## src/rtl/comparator_nbit_pipe.sv

```systemverilog
// Pipelined N-bit magnitude comparator: one CHUNK per stage, MSB chunk first, global-stall flow.
// Define COMPARATOR_SIGNED_EN to honour is_signed (two's-complement compare via MSB inversion).
module comparator_nbit_pipe #(
  parameter int unsigned WIDTH = 16,
  parameter int unsigned CHUNK = 4
) (
  input  logic             clk,
  input  logic             rst_n,
  input  logic             in_valid,
  output logic             in_ready,
  input  logic [WIDTH-1:0] a,
  input  logic [WIDTH-1:0] b,
  input  logic             is_signed,
  output logic             out_valid,
  input  logic             out_ready,
  output logic             gt,
  output logic             eq,
  output logic             lt
);

  localparam int unsigned Stages = WIDTH / CHUNK;

  logic                advance;
  logic [Stages-1:0]   valid_q, decided_q, gt_q, lt_q;
  logic [Stages-1:0]   valid_d, decided_d, gt_d, lt_d;
  logic [Stages-1:0]   src_valid, src_decided, src_gt, src_lt;
  logic [WIDTH-1:0]    a_in, b_in;
  // Operand registers hold the not-yet-compared bits left-aligned, next chunk on top.
  logic [WIDTH-1:0]    a_q [Stages];
  logic [WIDTH-1:0]    b_q [Stages];
  logic [WIDTH-1:0]    a_d [Stages];
  logic [WIDTH-1:0]    b_d [Stages];
  logic [WIDTH-1:0]    src_a [Stages];
  logic [WIDTH-1:0]    src_b [Stages];
  logic                unused_tail;

`ifdef COMPARATOR_SIGNED_EN
  // Flipping the sign bit maps two's-complement order onto unsigned order.
  assign a_in = a ^ {is_signed, {(WIDTH-1){1'b0}}};
  assign b_in = b ^ {is_signed, {(WIDTH-1){1'b0}}};
`else
  logic unused_is_signed;
  assign unused_is_signed = is_signed;
  assign a_in = a;
  assign b_in = b;
`endif

  assign advance  = ~out_valid | out_ready;
  assign in_ready = advance;

  always_comb begin
    src_a[0]       = a_in;
    src_b[0]       = b_in;
    src_valid[0]   = in_valid;
    src_decided[0] = 1'b0;
    src_gt[0]      = 1'b0;
    src_lt[0]      = 1'b0;
    for (int unsigned k = 1; k < Stages; k++) begin
      src_a[k]       = a_q[k-1];
      src_b[k]       = b_q[k-1];
      src_valid[k]   = valid_q[k-1];
      src_decided[k] = decided_q[k-1];
      src_gt[k]      = gt_q[k-1];
      src_lt[k]      = lt_q[k-1];
    end
  end

  always_comb begin
    logic [CHUNK-1:0] ca, cb;
    valid_d   = '0;
    decided_d = '0;
    gt_d      = '0;
    lt_d      = '0;
    ca        = '0;
    cb        = '0;
    for (int unsigned k = 0; k < Stages; k++) begin
      ca           = src_a[k][WIDTH-1 -: CHUNK];
      cb           = src_b[k][WIDTH-1 -: CHUNK];
      valid_d[k]   = src_valid[k];
      decided_d[k] = src_decided[k] | (ca != cb);
      gt_d[k]      = src_decided[k] ? src_gt[k] : (ca > cb);
      lt_d[k]      = src_decided[k] ? src_lt[k] : (ca < cb);
      a_d[k]       = src_a[k] << CHUNK;
      b_d[k]       = src_b[k] << CHUNK;
    end
  end

  always_ff @(posedge clk or negedge rst_n) begin
    if (!rst_n) begin
      valid_q   <= '0;
      decided_q <= '0;
      gt_q      <= '0;
      lt_q      <= '0;
    end else if (advance) begin
      valid_q   <= valid_d;
      decided_q <= decided_d;
      gt_q      <= gt_d;
      lt_q      <= lt_d;
    end
  end

  always_ff @(posedge clk) begin
    if (advance) begin
      for (int unsigned k = 0; k < Stages; k++) begin
        a_q[k] <= a_d[k];
        b_q[k] <= b_d[k];
      end
    end
  end

  // The last stage has nothing left to hand on; its operand bits are trimmed away.
  assign unused_tail = ^{a_q[Stages-1], b_q[Stages-1]};

  assign out_valid = valid_q[Stages-1];
  assign gt        = out_valid & gt_q[Stages-1];
  assign lt        = out_valid & lt_q[Stages-1];
  assign eq        = out_valid & ~decided_q[Stages-1];

endmodule

```

## config.mk

```make
export PLATFORM = ihp-sg13g2
export DESIGN_NAME = comparator_nbit_pipe
export DESIGN_NICKNAME = d
export VERILOG_FILES = /design/src/rtl/comparator_nbit_pipe.sv
export SDC_FILE = /design/constraint.sdc
export NUM_CORES = 1
export LEC_CHECK = 0
export BUFFER_PORTS_ARGS = -buffer_cell sg13g2_buf_2
export CELL_PAD_IN_SITES_DETAIL_PLACEMENT = 1
export CELL_PAD_IN_SITES_GLOBAL_PLACEMENT = 2
export CORE_MARGIN = 35
export CORE_UTILIZATION = 45
export CTS_BUF_LIST = sg13g2_buf_2
export DETAILED_ROUTE_END_ITERATION = 16
export PLACE_DENSITY_LB_ADDON = 0.2
export SLEW_MARGIN = 20
export SYNTH_ARGS = -nofsm -noshare
export SYNTH_HDL_FRONTEND = slang
export SYNTH_SLANG_ARGS = --single-unit
```

## constraint.sdc

```tcl
create_clock -name clk -period 1.8 [get_ports clk]
set_input_delay 0.45 -clock clk [delete_from_list [all_inputs] [get_ports clk]]
set_output_delay 0.45 -clock clk [all_outputs]
set_load 0.01 [all_outputs]
```

Word-level counts from Yosys, hierarchy flattened
Memory sizes are Yosys's and may differ from the RTL's.
Index checks and enable logic that the tools add are counted.
{ "totals": {"mem_count": 2, "register_bits": 16, "inputBits": 37, "wordCells": 35, "ram_bits": 96, "output_inout_bits": 5} }
{ "memory_table": {"columns": ["memory", "depth", "word_bits", "rd", "rd_clocked_by_memory_dff", "write_ports", "line", "source"], "rows": [
  ["a_q", 4, 12, 3, 0, 4, "29", "logic [WIDTH-1:0] a_q [Stages];"],
  ["b_q", 4, 12, 3, 0, 4, "30", "logic [WIDTH-1:0] b_q [Stages];"]
]} }
{ "classes": {"muxes": 8, "eq_ne": 4, "n_bitwise": 9, "n_lt_le_gt_ge": 8} }
{ "ops": {"columns": ["operator", "n"], "rows": [
  ["> comparator 4 bit", 4],
  ["< comparator 4 bit", 4],
  ["!= test 4 bit", 4],
  ["2-to-1 mux 1 bit", 8],
  ["bitwise OR 1 bit", 4],
  ["AND 1 bit", 3],
  ["NOT 1 bit", 2]
]} }

Logic depth before layout (Yosys ltp)
Gate-level depths: netlist of the first run.
{ "logic_depth": {"ltp_word": 4, "mapped_depth": 6, "mapped_depth_nobuf": 5} }

Least setup slack after synthesis of the first run
No wires, ideal clock.
{ "synth_path": {"path_type": "input to output", "startpoint": "input port out_ready", "endpoint": "output port in_ready", "path_buffers": 2, "arrival_ns": 0.748, "stages": 4, "t_required_ns": 1.350, "slack_ns": 0.602, "path_cell_list": "nor2b_2 > buf_8 > inv_4 > buf_2"} }
{ "synth_between": {"elab_chain_cells": 1} }
{ "synth_lines": {"columns": ["item", "line", "source"], "rows": [
  ["start: declaration", "15", "input logic out_ready,"],
  ["bitwise OR 1 bit", "48", "assign advance = ~out_valid | out_ready;"],
  ["end: declaration", "10", "output logic in_ready,"]
]} }
Every way passes these cells.

Worst setup path in the final report of the first run
{ "layout_path": {"startpoint": "register valid_q[3]", "endpoint": "output port in_ready"} }
{ "layout_between": {"elab_chain_cells": 2} }
{ "layout_lines": {"columns": ["item", "line", "source"], "rows": [
  ["start: declaration", "24", "logic [Stages-1:0] valid_q, decided_q, gt_q, lt_q;"],
  ["start signal: assignment", "95", "valid_q <= valid_d;"],
  ["NOT 1 bit", "48", null],
  ["bitwise OR 1 bit", "48", null]
]} }
Every way passes these cells.

==> results of run 1 <==
==> how the worst max path moves through the flow <==
| stage | depth (start not counted) | start | slack [ns] | endpoint |
|---|---|---|---|---|
| after global routing | 3 | valid_q[3] | 0.35 | in_ready |
| after CTS | 3 | valid_q[3] | 0.43 | in_ready |
| after detailed placement | 6 | out_ready | 0.43 | b_q[0][7] |
| after floorplan | 4 | out_ready | 0.60 | in_ready |
| after global placement | 6 | out_ready | 0.44 | b_q[0][7] |
| final | 3 | valid_q[3] | 0.46 | in_ready |
==> layer usage <==
layer,up-vias,global-route usage
Metal1,1038,-
Metal2,793,0.0822
Metal3,8,0.0665
Metal4,0,0
Metal5,-,0
==> per-stage QoR <==
step	setup WS (ns)	cells	power (mW)	instance area (µm²)
finish	0.457	347	4.10	6050
CTS	0.434	347	4.14	6050
global route	0.346	347	4.31	6050
detailed placement	0.427	330	3.66	5900
floorplan	0.602	282	3.45	5550
global placement	0.440	330	3.63	5900
==> power by group <==
part | total [mW] | switching, mW | internal [mW]
registers | 2.76 | 0.205 | 2.55
logic | 0.856 | 0.343 | 0.513
clock network | 0.486 | 0.303 | 0.183
==> critical path: stages, from the launching register on <==
cell and delay [ns]:
dfrbpq_1 0.22, nor2b_2 0.20, inv_4 0.06, buf_2 0.09
==> final cells by class <==
cell class,count,share of cell area
clock buffers,17,0.0255
inverters,11,0.0108
multi-input cells,151,0.309
flip-flops and latches,64,0.518
tie cells,48,0.0575
repair buffers,56,0.0794
==> state kept, by name, summed over array words and instances, names as in the netlist <==
| register | count |
|---|---|
| lt_q | 4 |
| gt_q | 4 |
| valid_q | 4 |
| a_q | 24 |
| decided_q | 4 |
| b_q | 24 |
==> cells by family after synthesis <==
kind of cell	Yosys count
AO/OA/AOI/OAI	33
flip-flops	64
buffers and inverters	19
XOR/XNOR	9
AND/OR/NAND/NOR	62
multiplexers	47
other	1
==> cell usage in the layout, fill, tap and decap left out, types with 3 or more instances in the layout <==
cell type	count
nand3_1	4
mux2_1	46
a21oi_1	11
buf_1	15
nand2b_1	14
buf_2	58
tiehi	48
dfrbpq_1	64
nand4_1	5
o21ai_1	15
nand2_1	13
nor2_1	7
a22oi_1	3
and2_1	3
a221oi_1	3
inv_1	10
xor2_1	7
nor2b_1	9
==> summary.md, run 1 <==
| Metric | Value |
|---|---|
| Outcome | `finished, violations left` |
| Violated checks | `fanout limit` |
| CTS root buf | `buf_2` |
| Well Taps | `0` |
| Post-synthesis sequential area ratio | `0.602` |
| Starting DRT DRC Count | `59` |
| Routed Wire Length | `8010 µm` |
| Complex-gate fraction of the synthesized area | `0.0623` |
| Largest net degree at the start of global routing | `17` |
| Clock Skew | `0.00926 ns` |
| Cells after synthesis | `235` |
| Main combinational cell family by area after synthesis | `multiplexers` |
| Simple-Gate Fraction of Synth Area | `0.108` |
| R2R Path End | `b_q[0][5]` |
| Post-DP HPWL | `6390 µm` |
| Post-layout util | `0.552` |
| Period Utilization, post-route | `0.746` |
| Cell with the most instances after synthesis | `dfrbpq_1` |
| DR WL/cell | `23.1 µm` |
| GP Congestion | `~0.52` |
| CP Capture Type | `output port` |
| Ys flop type | `dfrbpq_1` |
| Pre-antenna DRT Iters | `4` |
| Initial antenna violation count | `0` |
| Metal4 wire length | `32 µm` |
| Vias/cell | `5.30` |
| Fin. max-slew vios | `0` |
| Initial core utilization | `0.475` |
| Most frequent cells after synthesis | `dfrbpq_1, mux2_1, o21ai_1` |
| Yosys top cell by area | `dfrbpq_1` |
| Layout area overhead | `16.2%` |
| Post-CTS Setup Bufs | `0` |
| Multi-input logic area | `1870 µm²` |
| H-tree levels | `4` |
| Mapped Area | `around 5200 µm²` |
| Total Die Area | `31500 µm²` |
| Post_cts resized | `0` |
| Critical Path AT | `a little under 0.9 ns` |
| Setup_tns | `0 ns` |
| Worst Hold End | `b_q[0][11]` |
| WL Metal2 | `4060 µm` |
| Die width | `178 µm` |
| Clk sinks | `64` |
| R2R Path Start | `valid_q[3]` |
| Critical-path maximum fanout | `6` |
| Metal3 WL | `3910 µm` |
| Maximum vdd drop | `0.00389 V` |
| CTS tree | `done` |
| Multiplexer area fraction after synthesis | `0.164` |
| R2r setup slk | `0.70 ns` |
| Ys Warns | `1` |
| Hold WC Path Type | `in -> reg` |
| IO buf count | `40` |
| Cell Rows | `27` |
| DRC | `0` |
| Max-cap violations | `0` |
| WP data required | `1.35 ns` |
| Top Layer Used | `Metal4` |
| Crit path time final | `1.34 ns` |
| Final net count | `386` |
| Reg2Reg Depth | `5` |
| Share of layout cells above drive strength 1 | `0.182` |
| Syn_area_per_cell | `around 22 µm²` |
| PwrDens | `677 nW/µm²` |
| Distinct cells, synth | `28` |
| DIE HEIGHT | `178 µm` |
| I/O pins | `42` |
| Crit path kind | `reg -> out` |
| Hold_buf cts | `0` |
| Worst-Skew Late Latency | `0.33 ns` |
| Post-DRT Antenna Nets | `0` |
| Pins over their fanout limit | `1` |
| Worst hold slack | `around 0.28 ns` |
| Max-slew headroom | `0.911` |
| CTS Buf Count | `17` |
| Number of synthesized register bits | `64` |
| First-pass GRT wire length | `12800 µm` |
| Setup violations, final | `0` |
| Synth top area share | `0.602` |
| Clock slew at the register clock pins of the worst setup and hold paths | `roughly 0.050 ns` |
| Gr ovfl total | `0` |
| Core box area | `11000 µm²` |
| Storage cell area | `approximately 3100 µm²` |
| Hold Path Stages | `3` |
| Tot GR Track Use | `0.0368` |
| Vias | `1839` |
| Vias in the first global route | `2122` |
| Leak pwr | `306 nW` |
| Final hold vios | `0` |
| Worst Setup Start Kind | `flip-flop` |
| Synth area leaders | `dfrbpq_1, mux2_1, o21ai_1, nand2b_1, xor2_1` |
| Fillers | `about 720` |
| Xor/xnor cell area share of the yosys netlist | `0.0251` |
| Least-Margin Pin Slew | `0.224 ns` |
| N_diodes | `0` |
| CTS max path bufs | `2` |
| Peak Freq | `around 740 MHz` |
| Hold wc startpoint | `b[11]` |
| RSZ-0062 raised after global routing | `false` |
(Power assumes the default switching activity.)
==> inputs of run 2 (changes only) <==
--- a/config.mk
+++ b/config.mk
@@ -9,7 +9,7 @@
 export CELL_PAD_IN_SITES_DETAIL_PLACEMENT = 1
 export CELL_PAD_IN_SITES_GLOBAL_PLACEMENT = 2
 export CORE_MARGIN = 35
-export CORE_UTILIZATION = 45
+export CORE_UTILIZATION = 38
 export CTS_BUF_LIST = sg13g2_buf_2
 export DETAILED_ROUTE_END_ITERATION = 16
 export PLACE_DENSITY_LB_ADDON = 0.2
==> constraint.sdc (replaced) <==
create_clock -name clk -period 1.1 [get_ports clk]
set_input_delay 0.275 -clock clk [delete_from_list [all_inputs] [get_ports clk]]
set_output_delay 0.275 -clock clk [all_outputs]
set_load 0.01 [all_outputs]
==> run 2 against run 1 <==
The run still ends with fanout limit unresolved. Clock power up 63%. Final cell count up 0.86%. Worst hold slack worse by 0.17 ns. Final area up 1.8%. Critical endpoint unchanged. Highest routed layer unchanged.
==> summary.md, run 2 (same netlist as run 1, synthesis figures left out) <==
| Metric | Value |
|---|---|
| Final hold vios | `0` |
| Least-Margin Pin Slew | `0.211 ns` |
| Sw power | `1.41 mW` |
| Pins over their fanout limit | `1` |
| Slowest-stage cell, CP | `dfrbpq_2` |
| Well Taps | `0` |
| Metal3 WL | `around 4000 µm` |
| Starting DRT DRC Count | `49` |
| GP Congestion | `0.520` |
| Vias | `1795` |
| Outcome | `finished, violations left` |
| Worst Setup Start Kind | `flip-flop` |
| Maximum vdd drop | `roughly 0.015 V` |
| Max-slew headroom | `0.916` |
| Commonest non-fill, non-tap cell in the layout | `dfrbpq_1` |
| Reg2Reg Depth | `5` |
| Switching share of power | `0.207` |
| Combinational share of power | `0.223` |
| Leak pwr | `445 nW` |
| Clock slew at the register clock pins of the worst setup and hold paths | `0.06 ns` |
| WP data required | `0.82 ns` |
| Core box area | `13200 µm²` |
| Tot Pwr | `6.82 mW` |
| Most frequent cells in the layout | `dfrbpq_1, buf_2, tiehi, mux2_1, o21ai_1` |
| Initial core utilization | `0.394` |
| H-tree levels | `4` |
| Clock Skew | `0.00989 ns` |
| CTS root buf | `buf_2` |
| Crit path buffers/inverters | `2` |
| Vias in the first global route | `1999` |
| Clk pwr share | `0.116` |
| Hold WC Path Type | `in -> reg` |
| Regs by FF count | `a_q (24), b_q (24)` |
| CTS tree | `done` |
| Sequential power share | `0.661` |
| Post-route design area | `6160 µm²` |
| Crit-path leading delay family | `flip-flops` |
| Initial antenna violation count | `0` |
| Peak Freq | `968 MHz` |
| Period Utilization, post-route | `0.939` |
| Cell Rows | `30` |
| Final net count | `389` |
| Crit path kind | `reg -> out` |
| Placed Area | `5970 µm²` |
| DR WL/cell | `23.9 µm` |
| Clk sinks | `64` |
| Vias/cell | `5.13` |
| Gr ovfl total | `0` |
| DIE HEIGHT | `187 µm` |
| Fin. max-slew vios | `0` |
| CP Capture Type | `output port` |
| CTS max path bufs | `2` |
| DRC | `0` |
| Critical path depth in cells | `3` |
| Post-DRT Antenna Nets | `0` |
| Int Pwr | `about 5.4 mW` |
| Hold_buf cts | `0` |
| Pre-antenna DRT Iters | `3` |
| Place WS | `a little over 0.1 ns` |
| Critical Path AT | `0.76 ns` |
| Hold wc startpoint | `b[11]` |
| Die width | `187 µm` |
| Critical Path Max Stage Delay | `~0.2 ns` |
| Tot GR Track Use | `0.0337` |
| R2R Path Start | `valid_q[3]` |
| Setup violations, final | `0` |
| PwrDens | `1110 nW/µm²` |
| Total Die Area | `35000 µm²` |
| First-pass GRT wire length | `12700 µm` |
| I/O pins | `42` |
| RSZ-0062 raised after global routing | `true` |
| Share of layout cells above drive strength 1 | `0.206` |
| PnR worst setup slack | `0.0669 ns` |
| Metal4 wire length | `20 µm` |
| Hold Path Stages | `3` |
| IO buf count | `40` |
| Violated checks | `fanout limit` |
| N_diodes | `0` |
| CTS Buf Count | `17` |
| Max-cap violations | `0` |
| Post-DP HPWL | `around 6500 µm` |
| Cell chain of the critical path | `nor2b_2, inv_4, buf_8` |
| Worst hold slack | `0.111 ns` |
| Critical-path maximum fanout | `4` |
| Routed Wire Length | `~8300 µm` |
| Crit path time final | `~1.0 ns` |
| Crit. Startpoint | `valid_q[3]` |
| Worst-Skew Late Latency | `~0.32 ns` |
| Largest net degree at the start of global routing | `17` |
| Post-layout util | `0.466` |
| Layout area overhead | `18.2%` |
| WL Metal2 | `4290 µm` |
## run 2: cell types whose count changed in the layout (fill, tap and decap cells not counted), sizes merged
cell / delta
buf: +3
## run 2: final cells by class
cell class / instances / area [µm²]
tie: 48 / 348
timing repair buffer: 59 / 586
sequential: 64 / 3140
clock buffer: 17 / 154
fill: 880 / 7070
multi-input combinational: 151 / 1870
inverter: 11 / 65.3
## run 2: power by group through the flow
stage               Clock (mW)  Sequential [mW]  Combinational (mW)
floorplan                    0             4.45                1.20
global placement             0             4.56                1.47
detailed placement           0             4.58                1.50
CTS                      0.840             4.53                1.52
global route             0.918             4.60                1.68
finish                   0.791             4.51                1.52
## run 2: path summary, 6_finish.rpt
check | endpoint | slack (ns)
min in group asynchronous | decided_q[0] | 0.15
max reg2reg | a_q[0][8] | 0.08
max | in_ready | 0.07
min reg2reg | b_q[2][10] | 0.29
max in group asynchronous | decided_q[3] | 0.67
min | b_q[0][11] | 0.11
## run 2: worst min-delay path, cell delays in order
cell and delay (ns):
buf_2 0.06, nand2_1 0.03, o21ai_1 0.04
## run 2: what timing repair did
action	CTS	global route
gates cloned	0	0
setup buffers	2	1
gates resized for setup	1	1
setup endpoints to repair	1	1
## run 2: layer usage
| metal | vias to the layer above | part of all wire | global-route usage |
|---|---|---|---|
| Metal5 | - | 0 | 0 |
| Metal4 | 0 | 0.0024 | 0 |
| Metal3 | 2 | 0.48 | 0.0591 |
| Metal2 | 750 | 0.51 | 0.0775 |
| Metal1 | 1043 | - | - |
## run 2: per-stage QoR
| step | setup TNS [ns] | cells |
|---|---|---|
| floorplan | 0 | 282 |
| global placement | 0 | 330 |
| detailed placement | 0 | 330 |
| CTS | 0 | 349 |
| global route | -0.0635 | 350 |
| finish | 0 | 350 |
